Note: the PDK is modified. The flow below ran on ASAP7 with modified .lib files, in which the cells' delays, pin capacitances and power were randomly rescaled. The results are therefore not those of the original ASAP7. The other PDK files (.lef, .gds, wire RC) are unchanged.

$ cat config.mk
export PLATFORM = asap7
export DESIGN_NAME = led_event_scheduler
export DESIGN_NICKNAME = d
export VERILOG_FILES = /design/src/rtl/led_event_scheduler_pkg.sv /design/src/rtl/led_event_scheduler_rr_arbiter.sv /design/src/rtl/led_event_scheduler.sv
export SDC_FILE = /design/constraint.sdc
export NUM_CORES = 1
export LEC_CHECK = 0
export ABC_CLOCK_PERIOD_IN_PS = 340
export BUFFER_PORTS_ARGS = -buffer_cell BUFx2_ASAP7_75t_R
export CORE_UTILIZATION = 25
export CORNER = TC
export DETAILED_ROUTE_END_ITERATION = 6
export GPL_ROUTABILITY_DRIVEN = 1
export MAX_ROUTING_LAYER = M5
export PLACE_DENSITY = 0.41
export SLEW_MARGIN = 20
export SYNTH_ARGS = -nofsm -noshare
export SYNTH_HDL_FRONTEND = slang
export SYNTH_SLANG_ARGS = --single-unit
export TC_NLDM_LIB_FILES = /design/modified/asap7sc7p5t_AO_RVT_TT_nldm_211120.lib /design/modified/asap7sc7p5t_INVBUF_RVT_TT_nldm_220122.lib /design/modified/asap7sc7p5t_OA_RVT_TT_nldm_211120.lib /design/modified/asap7sc7p5t_SIMPLE_RVT_TT_nldm_211120.lib /design/modified/asap7sc7p5t_SEQ_RVT_TT_nldm_220123.lib
$ cat constraint.sdc
# times in ps, capacitances in fF
create_clock -name clk -period 340 [get_ports clk]
set_clock_uncertainty 10 [all_clocks]
set_input_delay 68 -clock clk [delete_from_list [all_inputs] [get_ports clk]]
set_output_delay 68 -clock clk [all_outputs]
set_load 5 [all_outputs]
$ cat src/rtl/led_event_scheduler_pkg.sv
// Shared types and board timing constants for the LED event scheduler.
// Cycle counts assume the 50 MHz board clock.
package led_event_scheduler_pkg;

   typedef enum logic [1:0] {
      ST_IDLE,
      ST_ON,
      ST_OFF,
      ST_GAP
   } led_state_t;

   localparam int unsigned CYC_100MS = 5_000_000;
   localparam int unsigned CYC_400MS = 20_000_000;

endpackage

$ cat src/rtl/led_event_scheduler_rr_arbiter.sv
// Combinational round-robin picker: first set request at or after ptr,
// wrapping past N-1 back to 0.
module rr_arbiter #(
   parameter int N = 4,
   parameter int W = 2
) (
   input  logic [N-1:0] req,
   input  logic [W-1:0] ptr,
   output logic         gnt_valid,
   output logic [W-1:0] gnt_idx
);

   int idx;

   // Scan from the far end so the closest request to ptr wins last.
   always_comb begin
      gnt_valid = 1'b0;
      gnt_idx   = '0;
      idx       = 0;
      for (int k = N - 1; k >= 0; k--) begin
         idx = int'(ptr) + k;
         if (idx >= N) idx = idx - N;
         if (req[idx]) begin
            gnt_valid = 1'b1;
            gnt_idx   = W'(idx);
         end
      end
   end

endmodule

$ cat src/rtl/led_event_scheduler.sv
// One status LED shared by several event sources; source i blinks i+1
// times followed by a dark gap, sources served round-robin.
module led_event_scheduler
   import led_event_scheduler_pkg::*;
#(
   parameter int NUM_SRC = 4,
   parameter int SRC_W   = 2,
   parameter int CNT_W   = 25,
   parameter int ON_LEN  = CYC_100MS,
   parameter int OFF_LEN = CYC_100MS,
   parameter int GAP_LEN = CYC_400MS
) (
   input  logic               clk,
   input  logic               reset,
   input  logic               enable,
   input  logic [NUM_SRC-1:0] event_in,
   output logic               led,
   output logic               busy,
   output logic [SRC_W-1:0]   cur_src,
   output logic [NUM_SRC-1:0] pending
);

   localparam logic [CNT_W-1:0] ON_END  = CNT_W'(ON_LEN - 1);
   localparam logic [CNT_W-1:0] OFF_END = CNT_W'(OFF_LEN - 1);
   localparam logic [CNT_W-1:0] GAP_END = CNT_W'(GAP_LEN - 1);
   localparam logic [SRC_W-1:0] LAST    = SRC_W'(NUM_SRC - 1);

   led_state_t         state_q, state_d;
   logic [CNT_W-1:0]   cnt_q, cnt_d;
   logic [SRC_W-1:0]   blinks_q, blinks_d;
   logic [SRC_W-1:0]   rr_ptr_q, rr_ptr_d;
   logic [SRC_W-1:0]   src_q, src_d;
   logic [NUM_SRC-1:0] pend_q, pend_d;
   logic [NUM_SRC-1:0] clr;
   logic               led_q, led_d;
   logic               busy_q, busy_d;
   logic               gnt_valid;
   logic [SRC_W-1:0]   gnt_idx;

   rr_arbiter #(
      .N (NUM_SRC),
      .W (SRC_W)
   ) u_arb (
      .req       (pend_q),
      .ptr       (rr_ptr_q),
      .gnt_valid (gnt_valid),
      .gnt_idx   (gnt_idx)
   );

   always_ff @(posedge clk) begin
      if (reset) begin
         state_q  <= ST_IDLE;
         cnt_q    <= '0;
         blinks_q <= '0;
         rr_ptr_q <= '0;
         src_q    <= '0;
         pend_q   <= '0;
         led_q    <= 1'b0;
         busy_q   <= 1'b0;
      end else begin
         state_q  <= state_d;
         cnt_q    <= cnt_d;
         blinks_q <= blinks_d;
         rr_ptr_q <= rr_ptr_d;
         src_q    <= src_d;
         pend_q   <= pend_d;
         led_q    <= led_d;
         busy_q   <= busy_d;
      end
   end

   always_comb begin
      state_d  = state_q;
      cnt_d    = cnt_q + 1'b1;
      blinks_d = blinks_q;
      rr_ptr_d = rr_ptr_q;
      src_d    = src_q;
      led_d    = led_q;
      busy_d   = busy_q;
      clr      = '0;
      unique case (state_q)
         ST_IDLE: begin
            cnt_d = '0;
            if (enable && gnt_valid) begin
               state_d      = ST_ON;
               led_d        = 1'b1;
               busy_d       = 1'b1;
               src_d        = gnt_idx;
               blinks_d     = gnt_idx;
               clr[gnt_idx] = 1'b1;
               rr_ptr_d     = (gnt_idx == LAST) ? '0 : gnt_idx + 1'b1;
            end
         end
         ST_ON: begin
            if (cnt_q == ON_END) begin
               state_d = ST_OFF;
               cnt_d   = '0;
               led_d   = 1'b0;
            end
         end
         ST_OFF: begin
            if (cnt_q == OFF_END) begin
               cnt_d = '0;
               if (blinks_q != '0) begin
                  blinks_d = blinks_q - 1'b1;
                  state_d  = ST_ON;
                  led_d    = 1'b1;
               end else begin
                  state_d = ST_GAP;
               end
            end
         end
         ST_GAP: begin
            if (cnt_q == GAP_END) begin
               state_d = ST_IDLE;
               cnt_d   = '0;
               busy_d  = 1'b0;
            end
         end
         default: begin
            state_d = ST_IDLE;
            cnt_d   = '0;
         end
      endcase
      // Dropping enable discards the code in flight.
      if (!enable && state_q != ST_IDLE) begin
         state_d = ST_IDLE;
         cnt_d   = '0;
         led_d   = 1'b0;
         busy_d  = 1'b0;
      end
      // A new event on the granted source wins over the grant's clear.
      pend_d = (pend_q & ~clr) | event_in;
   end

   assign led     = led_q;
   assign busy    = busy_q;
   assign cur_src = src_q;
   assign pending = pend_q;

endmodule
$ cat asap7_excerpts/config.mk
# From asap7/config.mk (excerpt)
# The design's config.mk overrides what is set with ?=.
export DONT_USE_CELLS          = *x1p*_ASAP7* *xp*_ASAP7*
export DONT_USE_CELLS          += SDF* ICG*
export PLACE_DENSITY ?= 0.60
export MIN_ROUTING_LAYER       ?= M2
export MIN_CLK_ROUTING_LAYER   ?= M4
export MAX_ROUTING_LAYER       ?= M7
$ cat asap7_excerpts/tech.lef
# From asap7/lef/asap7_tech_1x_201209.lef (excerpt)
LAYER M1
  TYPE ROUTING ;
  DIRECTION VERTICAL ;
  PITCH 0.036 ;
  WIDTH 0.018 ;
END M1
LAYER M2
  TYPE ROUTING ;
  DIRECTION HORIZONTAL ;
  WIDTH 0.018 ;
  PITCH 0.045 0.036 ;
END M2
LAYER M3
  TYPE ROUTING ;
  DIRECTION VERTICAL ;
  PITCH 0.036 ;
  WIDTH 0.018 ;
END M3
LAYER M4
  TYPE ROUTING ;
  DIRECTION HORIZONTAL ;
  PITCH 0.048 ;
  WIDTH 0.024 ;
END M4
LAYER M5
  TYPE ROUTING ;
  DIRECTION VERTICAL ;
  PITCH 0.048 ;
  WIDTH 0.024 ;
END M5
LAYER M6
  TYPE ROUTING ;
  DIRECTION HORIZONTAL ;
  PITCH 0.064 ;
  WIDTH 0.032 ;
END M6
LAYER M7
  TYPE ROUTING ;
  DIRECTION VERTICAL ;
  PITCH 0.064 ;
  WIDTH 0.032 ;
  TYPE ROUTING ;
  DIRECTION VERTICAL ;
END M7
# From asap7/lef/asap7sc7p5t_28_R_1x_220121a.lef (excerpt)
SITE asap7sc7p5t
  CLASS CORE ;
  SIZE 0.054 BY 0.270 ;
END asap7sc7p5t
$ cat asap7_excerpts/setRC.tcl
# From asap7/setRC.tcl (excerpt)
# kohm/um and fF/um, for estimates until the routed wires are extracted.
set_layer_rc -layer M2 -resistance 4.62311E-02 -capacitance 1.84542E-01
set_layer_rc -layer M3 -resistance 3.63251E-02 -capacitance 1.53955E-01
set_layer_rc -layer M4 -resistance 2.03083E-02 -capacitance 1.89434E-01
set_layer_rc -layer M5 -resistance 1.93005E-02 -capacitance 1.71593E-01
set_layer_rc -layer M6 -resistance 1.18619E-02 -capacitance 1.76146E-01
set_layer_rc -layer M7 -resistance 1.25311E-02 -capacitance 1.47030E-01
set_wire_rc -signal -resistance 3.23151E-02 -capacitance 1.73323E-01
set_wire_rc -clock -resistance 5.13971E-02 -capacitance 1.44549E-01
$ cat asap7_excerpts/modified/cells.lib
/* Modified .lib (not the original ASAP7 values) */
/* Excerpt of the modified library that the flow read. Cells: for some kinds of gate, the type with
   the most total area after synthesis of the first run. It also covers part of the worst setup path
   after synthesis of the first run. Delay tables are given for some arcs of that path, cut to the
   rows and columns near its slews and loads. Further tables are examples, with their first few
   index points only. All files have the units and conditions of the first. Other cells, attributes
   and tables are omitted. */
/* /design/modified/asap7sc7p5t_AO_RVT_TT_nldm_211120.lib (modified) */
library (asap7sc7p5t_AO_RVT_TT_nldm_211120) {
  delay_model : table_lookup;
  capacitive_load_unit (1,ff);
  leakage_power_unit : "1pW";
  time_unit : "1ps";
  voltage_unit : "1V";
  input_threshold_pct_fall : 50;
  input_threshold_pct_rise : 50;
  nom_voltage : 0.7;
  output_threshold_pct_fall : 50;
  output_threshold_pct_rise : 50;
  slew_lower_threshold_pct_fall : 10;
  slew_lower_threshold_pct_rise : 10;
  slew_upper_threshold_pct_fall : 90;
  slew_upper_threshold_pct_rise : 90;
  lu_table_template (delay_template_7x7_x1) {
    variable_1 : input_net_transition;
    variable_2 : total_output_net_capacitance;
  }
  cell (AO21x1_ASAP7_75t_R) {
    area : 0.08748;
    leakage_power () {
      value : 237.813;
    }
    pin (Y) {
      direction : output;
      function : "(A1 * A2) + (B)";
      timing () {
        related_pin : "A1";
        timing_sense : positive_unate;
        timing_type : combinational;
        cell_rise (delay_template_7x7_x1) {
          index_1 ("5, 10, 20");
          index_2 ("0.72, 1.44, 2.88");
          values ( \
            "13.6311, 16.3065, 21.1681", \
            "14.5368, 17.211, 22.068", \
            "16.2006, 18.8775, 23.7445" \
          );
        }
      }
    }
    pin (A1) {
      direction : input;
      capacitance : 0.394778;
    }
    pin (A2) {
      direction : input;
      capacitance : 0.404714;
    }
    pin (B) {
      direction : input;
      capacitance : 0.405223;
    }
  }
}
/* /design/modified/asap7sc7p5t_INVBUF_RVT_TT_nldm_220122.lib (modified) */
library (asap7sc7p5t_INVBUF_RVT_TT_nldm_211120) {
  lu_table_template (delay_template_7x7_x1) {
    variable_1 : input_net_transition;
    variable_2 : total_output_net_capacitance;
  }
  cell (BUFx2_ASAP7_75t_R) {
    area : 0.0729;
    leakage_power () {
      value : 160.983;
    }
    pin (Y) {
      direction : output;
      function : "A";
    }
    pin (A) {
      direction : input;
      capacitance : 0.357967;
    }
  }
  cell (BUFx6f_ASAP7_75t_R) {
    area : 0.1458;
    pin (Y) {
      direction : output;
      function : "A";
      timing () {
        related_pin : "A";
        timing_sense : positive_unate;
        timing_type : combinational;
        cell_fall (delay_template_7x7_x1) {
          index_1 ("5, 10, 20");
          index_2 ("2.88, 5.76");
          values ( \
            "17.2828, 19.7337", \
            "19.2775, 21.7305", \
            "23.1738, 25.592" \
          );
        }
      }
    }
    pin (A) {
      direction : input;
      capacitance : 0.805923;
    }
  }
  cell (INVx1_ASAP7_75t_R) {
    area : 0.04374;
    leakage_power () {
      value : 98.2249;
    }
    pin (Y) {
      direction : output;
      function : "!A";
      timing () {
        related_pin : "A";
        timing_sense : negative_unate;
        timing_type : combinational;
        cell_rise (delay_template_7x7_x1) {
          index_1 ("5, 10");
          index_2 ("0.72, 1.44, 2.88");
          values ( \
            "4.97315, 7.0857, 11.2144", \
            "6.26354, 8.36345, 12.4653" \
          );
        }
      }
    }
    pin (A) {
      direction : input;
      capacitance : 0.471145;
    }
  }
}
/* /design/modified/asap7sc7p5t_OA_RVT_TT_nldm_211120.lib (modified) */
library (asap7sc7p5t_OA_RVT_TT_nldm_211120) {
  lu_table_template (delay_template_7x7_x1) {
    variable_1 : input_net_transition;
    variable_2 : total_output_net_capacitance;
  }
  power_lut_template (power_template_7x7_x1) {
    variable_1 : input_transition_time;
    variable_2 : total_output_net_capacitance;
  }
  cell (OA21x2_ASAP7_75t_R) {
    area : 0.10206;
    leakage_power () {
      value : 336.084;
    }
    pin (Y) {
      direction : output;
      function : "(A1 * B) + (A2 * B)";
      timing () {
        related_pin : "A1";
        timing_sense : positive_unate;
        timing_type : combinational;
        cell_rise (delay_template_7x7_x1) {
          index_1 ("5, 10, 20");
          index_2 ("1.44, 2.88, 5.76");
          values ( \
            "21.2452, 24.9598, 31.4071", \
            "22.7771, 26.4892, 32.9284", \
            "26.1113, 29.767, 36.2176" \
          );
        }
      }
      internal_power () {
        related_pin : "B";
        when : "(!A1 * A2)";
        rise_power (power_template_7x7_x1) {
          index_1 ("5, 10, 20");
          index_2 ("1.44, 2.88, 5.76");
          values ( \
            "0.169916, 0.178127, 0.186458", \
            "0.166293, 0.174257, 0.182801", \
            "0.1622, 0.165886, 0.175166" \
          );
        }
      }
    }
    pin (A1) {
      direction : input;
      capacitance : 0.538043;
    }
    pin (A2) {
      direction : input;
      capacitance : 0.567344;
    }
    pin (B) {
      direction : input;
      capacitance : 0.555474;
    }
  }
}
/* /design/modified/asap7sc7p5t_SIMPLE_RVT_TT_nldm_211120.lib (modified) */
library (asap7sc7p5t_SIMPLE_RVT_TT_nldm_211120) {
  lu_table_template (delay_template_7x7_x1) {
    variable_1 : input_net_transition;
    variable_2 : total_output_net_capacitance;
  }
  power_lut_template (power_template_7x7_x1) {
    variable_1 : input_transition_time;
    variable_2 : total_output_net_capacitance;
  }
  cell (AND4x1_ASAP7_75t_R) {
    area : 0.10206;
    leakage_power () {
      value : 114.238;
    }
    pin (Y) {
      direction : output;
      function : "(A * B * C * D)";
      internal_power () {
        related_pin : "D";
        rise_power (power_template_7x7_x1) {
          index_1 ("5, 10");
          index_2 ("0.72, 1.44");
          values ( \
            "0.0975483, 0.101002", \
            "0.0944664, 0.0978238" \
          );
        }
      }
    }
    pin (A) {
      direction : input;
      capacitance : 0.552997;
    }
    pin (B) {
      direction : input;
      capacitance : 0.513845;
    }
    pin (C) {
      direction : input;
      capacitance : 0.510853;
    }
    pin (D) {
      direction : input;
      capacitance : 0.528034;
    }
  }
  cell (AND4x2_ASAP7_75t_R) {
    area : 0.11664;
    pin (Y) {
      direction : output;
      function : "(A * B * C * D)";
      timing () {
        related_pin : "D";
        timing_sense : positive_unate;
        timing_type : combinational;
        cell_rise (delay_template_7x7_x1) {
          index_1 ("5, 10, 20, 40");
          index_2 ("1.44, 2.88");
          values ( \
            "27.6049, 31.2451", \
            "28.3339, 31.9754", \
            "29.5501, 33.1996", \
            "31.6649, 35.3158" \
          );
        }
      }
    }
    pin (A) {
      direction : input;
      capacitance : 0.552515;
    }
    pin (B) {
      direction : input;
      capacitance : 0.512574;
    }
    pin (C) {
      direction : input;
      capacitance : 0.510275;
    }
    pin (D) {
      direction : input;
      capacitance : 0.526209;
    }
  }
  cell (NAND2x1_ASAP7_75t_R) {
    area : 0.08748;
    leakage_power () {
      value : 191.595;
    }
    pin (Y) {
      direction : output;
      function : "(!A) + (!B)";
      timing () {
        related_pin : "B";
        timing_sense : negative_unate;
        timing_type : combinational;
        cell_rise (delay_template_7x7_x1) {
          index_1 ("10, 20");
          index_2 ("0.72, 1.44");
          values ( \
            "12.1944, 15.8023", \
            "15.9701, 20.1359" \
          );
        }
      }
    }
    pin (A) {
      direction : input;
      capacitance : 0.722834;
    }
    pin (B) {
      direction : input;
      capacitance : 0.722942;
    }
  }
  cell (NOR2x1_ASAP7_75t_R) {
    area : 0.08748;
    leakage_power () {
      value : 100.937;
    }
    pin (Y) {
      direction : output;
      function : "(!A * !B)";
      timing () {
        related_pin : "A";
        timing_sense : negative_unate;
        timing_type : combinational;
        cell_rise (delay_template_7x7_x1) {
          index_1 ("5, 10");
          index_2 ("0.72, 1.44");
          values ( \
            "6.55228, 8.53302", \
            "7.6138, 9.61018" \
          );
        }
      }
    }
    pin (A) {
      direction : input;
      capacitance : 1.00136;
    }
    pin (B) {
      direction : input;
      capacitance : 1.01718;
    }
  }
  cell (OR3x1_ASAP7_75t_R) {
    area : 0.08748;
    leakage_power () {
      value : 148.18;
    }
    pin (Y) {
      direction : output;
      function : "(A) + (B) + (C)";
      timing () {
        related_pin : "C";
        timing_sense : positive_unate;
        timing_type : combinational;
        cell_fall (delay_template_7x7_x1) {
          index_1 ("20, 40");
          index_2 ("1.44, 2.88, 5.76");
          values ( \
            "34.7543, 40.6799, 50.9759", \
            "38.4776, 44.4442, 54.7112" \
          );
        }
      }
    }
    pin (A) {
      direction : input;
      capacitance : 0.508698;
    }
    pin (B) {
      direction : input;
      capacitance : 0.475633;
    }
    pin (C) {
      direction : input;
      capacitance : 0.475879;
    }
  }
  cell (OR4x1_ASAP7_75t_R) {
    area : 0.10206;
    pin (Y) {
      direction : output;
      function : "(A) + (B) + (C) + (D)";
      timing () {
        related_pin : "D";
        timing_sense : positive_unate;
        timing_type : combinational;
        cell_fall (delay_template_7x7_x1) {
          index_1 ("5, 10, 20");
          index_2 ("2.88, 5.76, 11.52");
          values ( \
            "47.3437, 58.3922, 78.1093", \
            "48.3407, 59.393, 79.099", \
            "50.2253, 61.2706, 80.98" \
          );
        }
      }
    }
    pin (A) {
      direction : input;
      capacitance : 0.51271;
    }
    pin (B) {
      direction : input;
      capacitance : 0.474595;
    }
    pin (C) {
      direction : input;
      capacitance : 0.471088;
    }
    pin (D) {
      direction : input;
      capacitance : 0.48782;
    }
  }
  cell (OR5x1_ASAP7_75t_R) {
    area : 0.11664;
    pin (Y) {
      direction : output;
      function : "(A) + (B) + (C) + (D) + (E)";
      timing () {
        related_pin : "A";
        timing_sense : positive_unate;
        timing_type : combinational;
        cell_fall (delay_template_7x7_x1) {
          index_1 ("5, 10");
          index_2 ("0.72, 1.44, 2.88");
          values ( \
            "36.8071, 41.353, 48.6272", \
            "37.5952, 42.1319, 49.4016" \
          );
        }
      }
    }
    pin (A) {
      direction : input;
      capacitance : 0.444328;
    }
    pin (B) {
      direction : input;
      capacitance : 0.403914;
    }
    pin (C) {
      direction : input;
      capacitance : 0.402485;
    }
    pin (D) {
      direction : input;
      capacitance : 0.403027;
    }
    pin (E) {
      direction : input;
      capacitance : 0.435112;
    }
  }
  cell (XOR2x2_ASAP7_75t_R) {
    area : 0.16038;
    leakage_power () {
      value : 294.333;
    }
    pin (Y) {
      direction : output;
      function : "(A * !B) + (!A * B)";
      timing () {
        related_pin : "A";
        timing_sense : positive_unate;
        timing_type : combinational;
        when : "!B";
        cell_rise (delay_template_7x7_x1) {
          index_1 ("5, 10, 20");
          index_2 ("1.44, 2.88, 5.76");
          values ( \
            "20.1577, 23.5763, 29.4353", \
            "21.2133, 24.6296, 30.4885", \
            "23.1706, 26.571, 32.4094" \
          );
        }
      }
    }
    pin (A) {
      direction : input;
      capacitance : 0.856378;
    }
    pin (B) {
      direction : input;
      capacitance : 0.903989;
    }
  }
}
/* /design/modified/asap7sc7p5t_SEQ_RVT_TT_nldm_220123.lib (modified) */
library (asap7sc7p5t_SEQ_RVT_TT_nldm_220123) {
  lu_table_template (delay_template_7x7) {
    variable_1 : input_net_transition;
    variable_2 : total_output_net_capacitance;
  }
  power_lut_template (passive_power_template_7x1) {
    variable_1 : input_transition_time;
  }
  cell (DFFHQNx1_ASAP7_75t_R) {
    area : 0.2916;
    leakage_power () {
      value : 261.9;
    }
    pin (QN) {
      direction : output;
      function : "IQN";
      timing () {
        related_pin : "CLK";
        timing_sense : non_unate;
        timing_type : rising_edge;
        cell_fall (delay_template_7x7) {
          index_1 ("5, 10, 20");
          index_2 ("0.72, 1.44, 2.88");
          values ( \
            "29.5077, 32.9089, 38.3142", \
            "30.6379, 34.0382, 39.444", \
            "32.7644, 36.1656, 41.5703" \
          );
        }
      }
    }
    pin (CLK) {
      direction : input;
      capacitance : 0.332315;
      internal_power () {
        when : "(!D * !QN)";
        fall_power (passive_power_template_7x1) {
          index_1 ("5, 10");
          values ( \
            "0.487761, 0.484844" \
          );
        }
      }
    }
    pin (D) {
      direction : input;
      capacitance : 0.391175;
    }
    ff (IQN,IQNN) {
      clocked_on : "CLK";
      next_state : "!D";
    }
  }
}
# results with the modified .lib
Yosys cells after proc, flatten, opt, wreduce, memory -nomap -nowiden
Cells that the tools add are included.
- order comparisons: 10
- eq/ne operators: 11
- muxes and demuxes: 49
- bitwise logic cells: 3
- reductions and logical operators: 17
- add/subtract/negate cells: 10
- operators by type and width (operator ; number):
    32-bit by 4-bit less-than comparator with 1-bit output (second input constant) ; 4
    32-bit 2-to-1 mux ; 4
    32-bit by 4-bit >= comparator with 1-bit output (second input constant) ; 3
    32-bit by 4-bit subtractor with 32-bit output (second input constant) ; 3
    25-bit one-hot mux with 3 select lines ; 1
    25-bit 2-to-1 mux ; 2
    2-bit 2-to-1 mux ; 13
    25-bit by 1-bit adder with 25-bit output (second input constant) ; 1
    25-bit by 23-bit == test with 1-bit output (second input constant) ; 1
    25-bit == test (second input constant) ; 1
    1-bit 2-to-1 mux ; 18
    2-bit != test (second input constant) ; 5
    1-bit binary-select mux with 2-bit select ; 4
    4-bit 2-to-1 mux ; 2
    2-bit one-hot mux with 4 select lines ; 1
    4-bit AND reduction ; 2
    2-bit nonzero test ; 4
    2-bit by 2-bit adder with 3-bit output (second input constant) ; 2
    2-bit == test (second input constant) ; 3
    5-bit AND reduction ; 1
    4-bit bitwise AND ; 1
    4-bit inverter ; 1
    4-bit OR ; 1
    2-bit one-hot mux with 2 select lines ; 1
    other kinds (18) ; 21
- word-level logic and storage cells: 108
- bits in registers: 39

Longest topological paths before layout
Gate-level depths: netlist of the first run.
- word-level depth: 19
- depth in mapped cells: 9
- mapped depth without buffers: 6

Modules after synthesis
Synthesis of the first run repeated with hierarchy kept, for this count alone.
- cell total of the unflattened synthesis: 233
- area, all modules: 29.860 um^2
- modules (own cells, without submodules) (module ; area an instance (um^2) ; sequential area each (um^2) ; instances ; cells each):
    led_event_scheduler ; 28.460 ; 11.372 ; 1 ; 218
    rr_arbiter ; 1.400 ; 0.000 ; 1 ; 15

Worst setup path after synthesis of the first run
No wires, ideal clock.
- path type: flip-flop to flip-flop
- from: reg cnt_q[0]
- to: reg cnt_q[19]
- stages on the path, launching flop included: 9
- slack: 26.2 ps
- period minus slack after synthesis: 313.8 ps
- arrival time: 291.6 ps
- cell sequence: DFFHQNx1 BUFx6f OR5x1 BUFx6f OR4x1 OR3x1 OR5x1 NAND2x1 AND4x2
- cells in the longest elaborated chain, start to end: 3
- RTL lines (what ; RTL line ; RTL):
    start: declaration ; led_event_scheduler.sv:29 ; logic [CNT_W-1:0] cnt_q, cnt_d;
    start signal: assignment ; led_event_scheduler.sv:62 ; cnt_q <= cnt_d;
    25-bit by 1-bit adder with 25-bit output (tied with other cells) ; led_event_scheduler.sv:74 ; cnt_d = cnt_q + 1'b1;
    25-bit 2-to-1 mux (on tied branches) ; led_event_scheduler.sv:95, led_event_scheduler.sv:102, led_event_scheduler.sv:114 ;
    25-bit one-hot mux with 3 select lines (*) ; led_event_scheduler.sv:81 ; unique case (state_q)
Mark *: on every way between the ends. The rest lies on a longest branch, timed or not.
A chain may end at the register's enable or synchronous reset.

Final worst setup path of the first run
- from: reg cnt_q[3]
- to: reg cnt_q[19]
The elaborated chain is that of the path after synthesis.

The excerpt's cells in the synthesized netlist of the first run
- cells by type (library cell ; number ; total area (um^2)):
    DFFHQNx1 ; 39 ; 11.372
    AND4x1 ; 21 ; 2.143
    OA21x2 ; 16 ; 1.633
    BUFx2 ; 21 ; 1.531
    OR3x1 ; 16 ; 1.400
    NAND2x1 ; 13 ; 1.137
    XOR2x2 ; 7 ; 1.123
    INVx1 ; 24 ; 1.050
    AO21x1 ; 8 ; 0.700
    NOR2x1 ; 7 ; 0.612
    OR4x1 ; 6 ; 0.612
    OR5x1 ; 3 ; 0.350
    BUFx6f ; 2 ; 0.292
    AND4x2 ; 1 ; 0.117
    types not in the excerpt (12) ; 52 ; 5.934
    total ; 236 ; 30.006

Slew, load and delay along the worst setup path after synthesis of the first run
No wires, ideal clock.
- path type: flip-flop to flip-flop
- clock arrival at the launching flip-flop: 0.0 ps
- arc by arc (library cell ; pins ; edge in and out ; input slew (ps) ; fanout ; load capacitance (fF) ; arc delay (ps) ; arrival at the output (ps)):
    DFFHQNx1 ; CLK -> QN ; rise -> fall ; 0.0 ; 1 ; 0.81 ; 28.8 ; 28.8
    BUFx6f ; A -> Y ; fall -> fall ; 12.7 ; 5 ; 3.42 ; 20.8 ; 49.6
    OR5x1 ; A -> Y ; fall -> fall ; 9.4 ; 1 ; 0.81 ; 38.0 ; 87.6
    BUFx6f ; A -> Y ; fall -> fall ; 16.8 ; 6 ; 4.71 ; 23.5 ; 111.1
    OR4x1 ; D -> Y ; fall -> fall ; 11.0 ; 5 ; 3.27 ; 50.0 ; 161.1
    OR3x1 ; C -> Y ; fall -> fall ; 31.2 ; 3 ; 1.66 ; 37.7 ; 198.8
    OR5x1 ; E -> Y ; fall -> fall ; 18.4 ; 2 ; 1.22 ; 51.3 ; 250.1
    NAND2x1 ; B -> Y ; fall -> rise ; 20.0 ; 1 ; 0.53 ; 14.8 ; 265.0
    AND4x2 ; D -> Y ; rise -> rise ; 17.7 ; 1 ; 0.39 ; 26.6 ; 291.6
- arrival time: 291.6 ps
- required time: 317.8 ps
- slack: 26.2 ps

# results with the modified .lib
==> results of run 1 <==
[cells by family (layout without fill, tap and decap cells)]
group / count (synthesis) / count (layout) / share of synthesized area [%]
flip-flops: 39 / 39 / 37.9
AND/OR/NAND/NOR: 92 / 92 / 29.5
XOR/XNOR: 12 / 12 / 6.41
AO/OA/AOI/OAI: 46 / 46 / 16.6
buffers and inverters: 47 / 50 / 9.57
[registers in the layout, indices dropped and copies added, names as in the netlist]
signal / count
state_q: 2
led: 1
rr_ptr_q: 2
cnt_q: 25
cur_src: 2
busy: 1
pending: 4
blinks_q: 2
[per-stage QoR]
stage                     util, %  power [W]  instances  hold WS (ps)  setup WS [ps]
after floorplan                 -   0.000166        236          25.2           26.2
after global placement       27.3   0.000173        311          27.0           26.0
after detailed placement     27.3   0.000173        311          27.3           23.7
after CTS                    27.9   0.000237        319          19.6           25.3
after global routing         27.9   0.000244        319          18.7           18.1
final                        27.9   0.000233        319          21.0           25.7
[cells in the mapped netlist]
| master | count | share of area (%) |
|---|---|---|
| AND2x2 | 2 | 0.58 |
| AND3x1 | 14 | 4.1 |
| AND4x1 | 21 | 7.1 |
| AND4x2 | 1 | 0.39 |
| AND5x1 | 3 | 1.2 |
| AO21x1 | 8 | 2.3 |
| AO22x1 | 1 | 0.44 |
| AO32x1 | 2 | 0.78 |
| AOI211x1 | 1 | 0.58 |
| AOI21x1 | 5 | 1.9 |
| BUFx2 | 21 | 5.1 |
| BUFx6f | 2 | 0.97 |
| DFFHQNx1 | 39 | 38 |
| INVx1 | 24 | 3.5 |
| NAND2x1 | 13 | 3.8 |
| NOR2x1 | 7 | 2.0 |
| NOR3x1 | 3 | 1.6 |
| OA211x2 | 3 | 1.2 |
| OA21x2 | 16 | 5.4 |
| OAI21x1 | 10 | 3.9 |
| OR2x2 | 3 | 0.87 |
| OR3x1 | 16 | 4.7 |
| OR4x1 | 6 | 2.0 |
| OR5x1 | 3 | 1.2 |
| XNOR2x2 | 5 | 2.7 |
| XOR2x2 | 7 | 3.7 |
[metal layers]
metal / vias to the layer above / part of all wire, % / track usage, %
M1: 826 / - / -
M6: 0 / 0 / -
M4: 14 / 6.1 / 1.63
M7: - / 0 / -
M3: 50 / 46 / 7.70
M5: 0 / 2.2 / 1.38
M2: 1067 / 45 / 9.68
[where the power goes]
| group | internal, W | leakage, nW | switching [W] | total, W |
|---|---|---|---|---|
| Clock | 0.0000263 | 1.20 | 0.0000392 | 0.0000655 |
| Sequential | 0.000120 | 9.84 | 0.00000472 | 0.000125 |
| Combinational | 0.0000186 | 27.0 | 0.0000237 | 0.0000423 |
[worst max-delay path, stage by stage, from the launching register on]
cell and delay (ps):
DFFHQNx1 40, OR5x1 62, OR4x1 57, OR3x1 41, OR5x1 53, NAND2x1 16
AND4x2 27
[cell usage in the layout (no fill, tap or decap), drive strengths merged, types with 5 or more instances in the layout]
cell / instances
AND4: 22
AO21: 8
OAI21: 10
XOR2: 7
OA21: 16
XNOR2: 5
INV: 27
AND3: 14
OR3: 16
NAND2: 13
DFFHQN: 39
AOI21: 5
NOR2: 7
OR4: 6
BUF: 23
[worst max path at each step]
stage | slack, ps | endpoint | startpoint | depth (start not counted)
3_3_place_gp | 26 | cnt_q[19] | cnt_q[3] | 6
3_5_place_dp | 24 | cnt_q[19] | cnt_q[3] | 6
5_1_grt | 18 | cnt_q[19] | cnt_q[3] | 6
6_report | 26 | cnt_q[19] | cnt_q[3] | 6
2_1_floorplan | 26 | cnt_q[19] | cnt_q[0] | 8
4_1_cts | 25 | cnt_q[19] | cnt_q[3] | 6
[final cells by class]
cell class | instances | area, µm²
fillers | 536 | 84.9
multi-input cells | 150 | 15.8
flip-flops and latches | 39 | 11.4
well taps | 80 | 2.33
repair buffers | 18 | 1.60
inverters | 24 | 1.05
clock buffers | 5 | 0.510
clock inverters | 3 | 0.233
==> out/qor.yml, run 1 <==
wl_m3_um: 247
grt_pass1_vias: 1877
clock.fmax_mhz: 3180
synth-seq-cells: 39
io_pins: 15
vias: 1957
tns_ps: 0
cts_tree: "done"
dr_wl_m4_um: 33
path_clk_slew_ps: 23
start_util_pct: 25.5
postCtsSetupRepairBufs: 0
viasPerCell: 6.13
cp-start-kind: "flop"
cts_sinks: 39
clock_path_buffers: 2
io_buffers: 14
rsz0062_at_grt: "false"
hold_viol: 0
htreeDepth: 2
cts_buffers: 5
leakagePower_nw: 38.0
yosysSeqAreaShare_pct: 37.9
synthDistinctLibCells: 26
period_needed_ps: 314
synth_area_um2: 30.0
critical_path.reg2reg.startpoint: "cnt_q[3]"
min_to: "cur_src[1]"
critPathKind: "reg2reg"
grt_start_max_net_pins: 26
design_area_um2: 32.9
synthCells: 236
drt_first_pass_iters: 4
drt-total-wl_um: 537
grt_pass1_wl_um: 884
grt_usage_pct: 5.41
slew_headroom_pct: 71.7
min-delay-start: "reset"
drt-wirelength-per-cell_um: 1.68
drive_gt1_share_pct: 26.4
vdd_drop_max_mv: 2.11
antenna_cells: 0
die_w_um: 13.0
fp.dieH_um: 13.0
post_cts_resized: 0
synth.yosys.warnings: 1
setup_viol: 0
reg2reg_slack_ps: 26
grt_overflow: 0
cts-root-buf: "BUFx4"
ant_nets: 0
syn_avg_cell_area_um2: 0.127
cp-end-kind: "flop"
power.density_mw_per_mm2: 7090
core_area_um2: 118
post_dp_cell_area_um2: 32.1
status: "completed"
critPathMaxFanout: 5
hold_path.class: "in2reg"
die_area_um2: 168
place_congestion: 0.513
num_rows: 40
fin_crit_sh_pct: 92.4
reg2reg_to: "cnt_q[19]"
final_max_slew_viol_count: 0
maxCapViolations: 0
area_growth_pct: 9.52
drt_iter0_markers: 56
dp_hpwl_um: 388
critPathArrivalTime_ps: 355
wl_m2_um: 244
cp.required_ps: 381
synth_nets: 243
ctsHoldBuffers: 0
drcViolationCount: 0
worstRegToRegCells: 6
tightest_slew_ps: 90.4
whs_path_depth: 2
final_nets: 245
insertion_delay_ps: 59
Note: power is estimated with default switching activity, not from simulation.
==> run 2, diff against run 1 <==
--- a/config.mk
+++ b/config.mk
@@ -16,5 +16,7 @@
 export SLEW_MARGIN = 20
 export SYNTH_ARGS = -nofsm -noshare
 export SYNTH_HDL_FRONTEND = slang
+export SYNTH_HIERARCHICAL = 1
+export SYNTH_MINIMUM_KEEP_SIZE = 0
 export SYNTH_SLANG_ARGS = --single-unit
 export TC_NLDM_LIB_FILES = /design/modified/asap7sc7p5t_AO_RVT_TT_nldm_211120.lib /design/modified/asap7sc7p5t_INVBUF_RVT_TT_nldm_220122.lib /design/modified/asap7sc7p5t_OA_RVT_TT_nldm_211120.lib /design/modified/asap7sc7p5t_SIMPLE_RVT_TT_nldm_211120.lib /design/modified/asap7sc7p5t_SEQ_RVT_TT_nldm_220123.lib
# results with the modified .lib
==> run 2 against run 1 <==
Net effect: flip-flop and latch count did not move; critical endpoint is now cnt_q[20]; register-to-register slack gained 16 ps; sequential power barely moved; non-clock buffer count did not move; design area is 0.49% higher; global-route usage up 0.26 points; highest routed layer unchanged.
==> out/qor.yml, run 2 <==
status: "completed"
fp.dieH_um: 12.9  # -0.21%
yosysSeqAreaShare_pct: 38.1  # +0.19 points
rsz0062_at_grt: "false"
place_inst: 314  # +0.96%
place_congestion: 0.525  # +2.5%
drt-wirelength-per-cell_um: 1.74  # +3.3%
synthArstFlopShare_pct: 0  # unchanged
stdcell_count: 322  # +0.94%
hold_path.class: "in2reg"
grt_pass1_wl_um: 923  # +4.4%
synth_comb_area_leader: "simple AND/OR/NAND/NOR gates"
wl_m3_um: 278  # +13%
p_clk_share_pct: 28.4  # +0.3 points
dp_hpwl_um: 414  # +6.5%
reg2reg_to: "cnt_q[20]"
grt_start_max_net_pins: 24  # -7.7%
design_area_um2: 33.0  # +0.49%
start_util_pct: 25.5  # about the same
yosys.area_share.adder_pct: 0  # unchanged
drt_iter0_markers: 67  # +20%
antenna_cells: 0  # unchanged
io_pins: 15  # unchanged
whs_path_depth: 2  # unchanged
core_area_um2: 117  # -0.49%
maxCapViolations: 0  # unchanged
ys.flop_type: "DFFHQNx1"
pwr-share-seq_pct: 53.3  # -0.4 points
die_w_um: 12.9  # -0.21%
cp.required_ps: 386  # +5 ps
drcViolationCount: 0  # unchanged
synth-compound-area-share_pct: 17.3  # +0.76 points
postCtsSetupRepairBufs: 0  # unchanged
min_to: "blinks_q[1]"
reg2reg_slack_ps: 41  # +16 ps
final_common_cell: "DFFHQNx1"
fin_crit_sh_pct: 87.9  # -4.6 points
grt_pass1_vias: 1916  # +2.1%
drive_gt1_share_pct: 26.9  # +0.50 points
area_growth_pct: 10.6
cts_buffers: 5  # unchanged
synth-xor-area-share_pct: 4.83  # -1.6 points
min-delay-start: "reset"
synth_top_cell_by_area: "DFFHQNx1"
cts-root-buf: "BUFx4"
power_frac_comb_pct: 18.4  # +0.2 points
intPower_w: 0.000168  # +1.5%
insertion_delay_ps: 59  # about the same
synthDistinctLibCells: 25  # -3.8%
ff_latch_area_um2: 11.4  # unchanged
dr_wl_m4_um: 26  # -21%
critical_path.reg2reg.startpoint: "cnt_q[1]"
whs_ps: 15.3  # -5.78 ps
period_needed_ps: 299  # -15.6 ps
post_dp_cell_area_um2: 32.3  # +0.45%
critPathArrivalTime_ps: 345  # -10 ps
synthCells: 233  # -1.3%
synth-simple-area-share_pct: 31.1  # +1.6 points
critPathKind: "reg2reg"
leakagePower_nw: 38.6  # +1.5%
synth_area_um2: 29.9  # -0.49%
hold_viol: 0  # unchanged
wl_m2_um: 245  # +0.41%
synth.most_common_cell: "DFFHQNx1"
path_clk_slew_ps: 23  # about the same
clock_path_buffers: 2  # unchanged
cts_sinks: 39  # unchanged
io_buffers: 14  # unchanged
drt_first_pass_iters: 3  # -1
finalPower_w: 0.000233  # +0.21%
cpPeakStageDelay_ps: 53  # -9 ps
num_rows: 40  # unchanged
power.density_mw_per_mm2: 7070  # -0.27%
cp_slowest_cell: "OR5x1"
grt_usage_pct: 5.67  # +0.26 points
path_delay_family: "simple AND/OR/NAND/NOR gates"
vdd_drop_max_mv: 2.06  # -2.0%
cts_tree: "done"
final_nets: 248  # +1.2%
clock.fmax_mhz: 3350  # +5.2%
synth.yosys.warnings: 33  # +32
ant_nets: 0  # unchanged
multiInputGateArea_um2: 15.9  # +0.93%
tightest_slew_ps: 133  # +43.1 ps
setup_viol: 0  # unchanged
ys_top_cells_by_count: "39 x DFFHQNx1, 24 x INVx1, 22 x AND4x1"
syn_avg_cell_area_um2: 0.128  # +0.79%
tns_ps: 0  # unchanged
worstRegToRegCells: 6  # unchanged
fill_cells: 564  # +5.2%
viasPerCell: 6.22  # +1.4%
htreeDepth: 2  # unchanged
post_cts_resized: 0  # unchanged
critPathBufInv: 1  # +1
synth-seq-cells: 39  # unchanged
drt-total-wl_um: 560  # +4.3%
largest_reg_flops: 25  # unchanged
synth.area.top_cells: "DFFHQNx1 38%, AND4x1 7.5%, NAND2x1 5.0%, OR3x1 4.4%, AND3x1 4.1%"
grt_overflow: 0  # unchanged
cp-end-kind: "flop"
layout_common_cells: "39 x DFFHQNx1, 24 x INVx1, 22 x AND4x1, 17 x NAND2x1, 15 x OR3x1"
vias: 2003  # +2.4%
slew_headroom_pct: 58.3  # -13 points
ctsHoldBuffers: 0  # unchanged
p_sw_w: 0.0000656  # -3.0%
top_register: "cnt_q"
sw_frac_of_total_pct: 28.1  # -0.92 points
synth_top_area_share_pct: 38.1  # +0.19 points
final_max_slew_viol_count: 0  # unchanged
cp-start-kind: "flop"
synth_nets: 240  # -1.2%
critPathMaxFanout: 6  # +1
die_area_um2: 167  # -0.42%
crit_chain: "OR5x1 -> BUFx6f -> OR3x1 -> OR5x1 -> OA211x2 -> OA211x2"
run 2: changes by cell type after synthesis, sizes merged, moves of 2 or more:
cell,delta
AND2,+5
XOR2,-2
NOR3,-3
BUF,-6
OA21,-6
OA211,+4
NAND2,+4
OR4,-3
AO32,-2
OR5,+3
run 2: per-stage QoR:
step | setup slack, ps | utilization (%)
after floorplan | 15.1 | -
after global placement | 43.3 | 27.5
after detailed placement | 41.7 | 27.5
after CTS | 41.2 | 28.2
after global routing | 33.1 | 28.2
final | 41.3 | 28.2
run 2: layout make-up:
class | count | share of cell area (%)
inverter | 24 | 3.18
clock buffer | 6 | 1.90
timing repair buffer | 18 | 4.86
multi-input combinational | 153 | 48.2
clock inverter | 2 | 0.397
sequential | 39 | 34.4
tap | 80 | 7.06
run 2: cells by family after synthesis:
family,count (synthesis)
AOI/OAI and AO/OA,45
xor gates and xnor gates,9
buffers and inverters,41
DFF,39
and+or+nand+nor,99
run 2: routing by layer:
metal,part of all wire (%),global-route usage (%),vias to the layer above
M7,0,-,-
M6,0,-,0
M5,1.8,1.42,0
M4,4.6,1.56,10
M3,50,8.78,49
M2,44,9.47,1108
M1,-,-,836
run 2: worst max path at each step:
| stage | start | to | slack (ps) | cells after the start |
|---|---|---|---|---|
| floorplan | cnt_q[0] | cnt_q[20] | 15 | 9 |
| global placement | cnt_q[9] | cnt_q[20] | 43 | 6 |
| detailed placement | cnt_q[9] | cnt_q[20] | 42 | 6 |
| CTS | cnt_q[2] | cnt_q[20] | 41 | 6 |
| global route | cnt_q[1] | cnt_q[20] | 33 | 6 |
| finish | cnt_q[1] | cnt_q[20] | 41 | 6 |
run 2: power groups by stage:
stage          sequential [W]  combinational [W]  clock [W]
6_report             0.000124          0.0000428  0.0000663
2_1_floorplan        0.000127          0.0000394          0
3_5_place_dp         0.000129          0.0000434          0
4_1_cts              0.000124          0.0000436  0.0000694
3_3_place_gp         0.000129          0.0000438          0
5_1_grt              0.000125          0.0000458  0.0000738
==> run 3, diff against run 2 <==
--- a/config.mk
+++ b/config.mk
@@ -5,6 +5,7 @@
 export SDC_FILE = /design/constraint.sdc
 export NUM_CORES = 1
 export LEC_CHECK = 0
+export ABC_AREA = 1
 export ABC_CLOCK_PERIOD_IN_PS = 340
 export BUFFER_PORTS_ARGS = -buffer_cell BUFx2_ASAP7_75t_R
 export CORE_UTILIZATION = 25
# results with the modified .lib
==> run 3 against run 2 <==
Net effect: cell count increased by 43%; synthesized area up 37%; maximum frequency increased by 11%; flip-flop and latch count did not move; synthesized cell count rose by 53%; design area up 33%; clock power grew 5.7%; critical path depth up 7; sequential share of layout area fell by 8.5 points; power rose by 100%; first-iteration DRC count shrank 52%; worst hold slack worse by 0.36 ps; critical path type unchanged; critical endpoint is now led; largest cell class unchanged.
==> out/qor.yml, run 3 <==
vias: 2440  # +22%
hold_viol: 0  # unchanged
clock.fmax_mhz: 3720  # +11%
io_pins: 15  # unchanged
critPathBufInv: 5  # +4
fin_crit_sh_pct: 79.2  # -8.7 points
ctsHoldBuffers: 0  # unchanged
start_util_pct: 25.3  # -0.19 points
cp_common_cell: "INVx1"
grt_start_max_net_pins: 15  # -38%
synth_top_cell_by_area: "DFFHQNx1"
synthDistinctLibCells: 29  # +16%
synth_comb_area_leader: "simple AND/OR/NAND/NOR gates"
synth.most_common_cell: "NOR2x1"
io_buffers: 14  # unchanged
synth.area.top_cells: "DFFHQNx1 28%, NOR2x1 16%, INVx1 7.7%, NOR3x1 7.5%, AND3x1 5.6%"
cp-end-kind: "flop"
tns_ps: 0  # unchanged
cp_slowest_cell: "INVx1"
critPathMaxFanout: 11  # +5
drt-total-wl_um: 686  # +23%
yosys.area_share.adder_pct: 0  # unchanged
synth-seq-cells: 39  # unchanged
synth_nets: 363  # +51%
cpPeakStageDelay_ps: 39  # -14 ps
drt_first_pass_iters: 2  # -1
status: "completed"
power.density_mw_per_mm2: 10900  # +54%
period_needed_ps: 269  # -29.5 ps
place_congestion: 0.569  # +8.3%
slew_headroom_pct: 68.3  # +10 points
grt_overflow: 0  # unchanged
vdd_drop_max_mv: 2.01  # -2.6%
largest_reg_flops: 25  # unchanged
setup_viol: 0  # unchanged
ys.flop_type: "DFFHQNx1"
whs_ps: 14.9  # -0.362 ps
tightest_slew_ps: 101  # -32.2 ps
multiInputGateArea_um2: 24.2  # +52%
wl_m3_um: 341  # +23%
grt_pass1_vias: 2487  # +30%
insertion_delay_ps: 60  # about the same
layout_common_cells: "74 x NOR2x1, 72 x INVx1, 39 x DFFHQNx1, 26 x AND3x1, 19 x NOR3x1"
viasPerCell: 5.30  # -15%
synth.yosys.warnings: 33  # unchanged
synth-simple-area-share_pct: 42.6  # +12 points
ys_top_cells_by_count: "74 x NOR2x1, 72 x INVx1, 39 x DFFHQNx1"
maxCapViolations: 0  # unchanged
final_max_slew_viol_count: 0  # unchanged
cts_tree: "done"
dr_wl_m4_um: 19  # -27%
synth_top_area_share_pct: 27.8  # -10 points
wl_m2_um: 310  # +27%
highest_layer: "M5"
critPathKind: "reg2reg"
die_w_um: 14.8  # +14%
yosysSeqAreaShare_pct: 27.8  # -10 points
num_rows: 47  # +18%
antenna_cells: 0  # unchanged
ff_latch_area_um2: 11.4  # unchanged
drt_iter0_markers: 32  # -52%
grt_pass1_wl_mm: 1.16  # +25%
htreeDepth: 2  # unchanged
cts_sinks: 39  # unchanged
drt-wirelength-per-cell_um: 1.49  # -14%
die_area_um2: 219  # +31%
area_growth_pct: 7.20
synth_area_um2: 40.9  # +37%
post_cts_resized: 0  # unchanged
cts_buffers: 5  # unchanged
fill_cells: 768  # +36%
hold_path.class: "in2reg"
path_delay_family: "buffers and inverters"
dp_hpwl_um: 556  # +34%
core_area_um2: 162  # +38%
cts-root-buf: "BUFx4"
final_common_cell: "NOR2x1"
critPathArrivalTime_ps: 309  # -36 ps
synthArstFlopShare_pct: 0  # unchanged
rsz0062_at_grt: "false"
synth-compound-area-share_pct: 12.3  # -5.0 points
grt_usage_pct: 5.46  # -0.22 points
cp.required_ps: 380  # -7 ps
syn_avg_cell_area_um2: 0.115  # -10%
clock_path_buffers: 2  # unchanged
synthCells: 356  # +53%
postCtsSetupRepairBufs: 0  # unchanged
drcViolationCount: 0  # unchanged
leakagePower_nw: 49.8  # +29%
ant_nets: 0  # unchanged
synth-xor-area-share_pct: 4.39  # -0.45 points
final_nets: 372  # +50%
top_register: "cnt_q"
path_clk_slew_ps: 25  # +2 ps
cp-start-kind: "flop"
fp.dieH_um: 14.8  # +14%
crit_chain: "INVx1 -> NOR2x1 -> OA21x2 -> NAND2x1 -> INVx1 -> OA21x2 -> NOR2x1 -> INVx1 -> NOR2x1 -> INVx1 -> NOR2x1 -> INVx1 -> AOI21x1"
drive_gt1_share_pct: 23.5  # -3.4 points
run 3: changes by cell type after synthesis, sizes merged, moves of 4 or more:
cell,before,now
NOR2,8,80
INV,24,80
NOR3,0,19
AND3,14,32
AND4,22,4
OR3,15,0
AOI21,6,18
OAI21,10,0
AND2,7,16
OA211,7,1
OR5,6,0
BUF,17,12
OA21,10,15
OR2,4,0
run 3: per-stage QoR:
step           area, µm²  total power (W)  utilization, %  std cells  setup slack [ps]
6_report            43.8         0.000478            27.1        460              70.8
5_1_grt             43.8         0.000504            27.1        460              55.6
4_1_cts             43.8         0.000485            27.1        460              69.1
3_5_place_dp        43.0         0.000416            26.6        452              56.0
3_3_place_gp        43.0         0.000417            26.6        452              60.1
2_1_floorplan       40.9         0.000397               -        356               101
run 3: layout make-up:
| cell class | count | area share, % |
|---|---|---|
| clock buffer | 7 | 1.60 |
| timing repair buffer | 14 | 2.33 |
| inverter | 80 | 8.32 |
| clock inverter | 1 | 0.233 |
| tap | 94 | 6.25 |
| multi-input combinational | 225 | 55.3 |
| sequential | 39 | 25.9 |
run 3: metal layers:
layer  global-route usage, %  vias up
M5                      1.23        0
M4                      1.07       13
M7                         -        -
M1                         -     1099
M3                      8.62       29
M6                         -        0
M2                      9.39     1299
run 3: worst paths after layout:
kind / startpoint / end / slack (ps) / depth (start not counted)
hold / removal: reset / blinks_q[0] / 15 / 2
hold reg to reg: busy / busy / 33 / 3
setup reg to reg: rr_ptr_q[0] / led / 71 / 13
setup / recovery: rr_ptr_q[0] / led / 71 / 13
run 3: kinds of logic after synthesis:
kind of cell	Yosys count
XOR/XNOR	11
buffers and inverters	92
flip-flops	39
AO/OA/AOI/OAI	46
AND/OR/NAND/NOR	168
run 3: power by group:
part	internal [W]	switching, W	leakage (nW)
combinational	0.0000825	0.000173	38.8
sequential	0.000140	0.0000124	9.83
clock	0.0000322	0.0000379	1.19
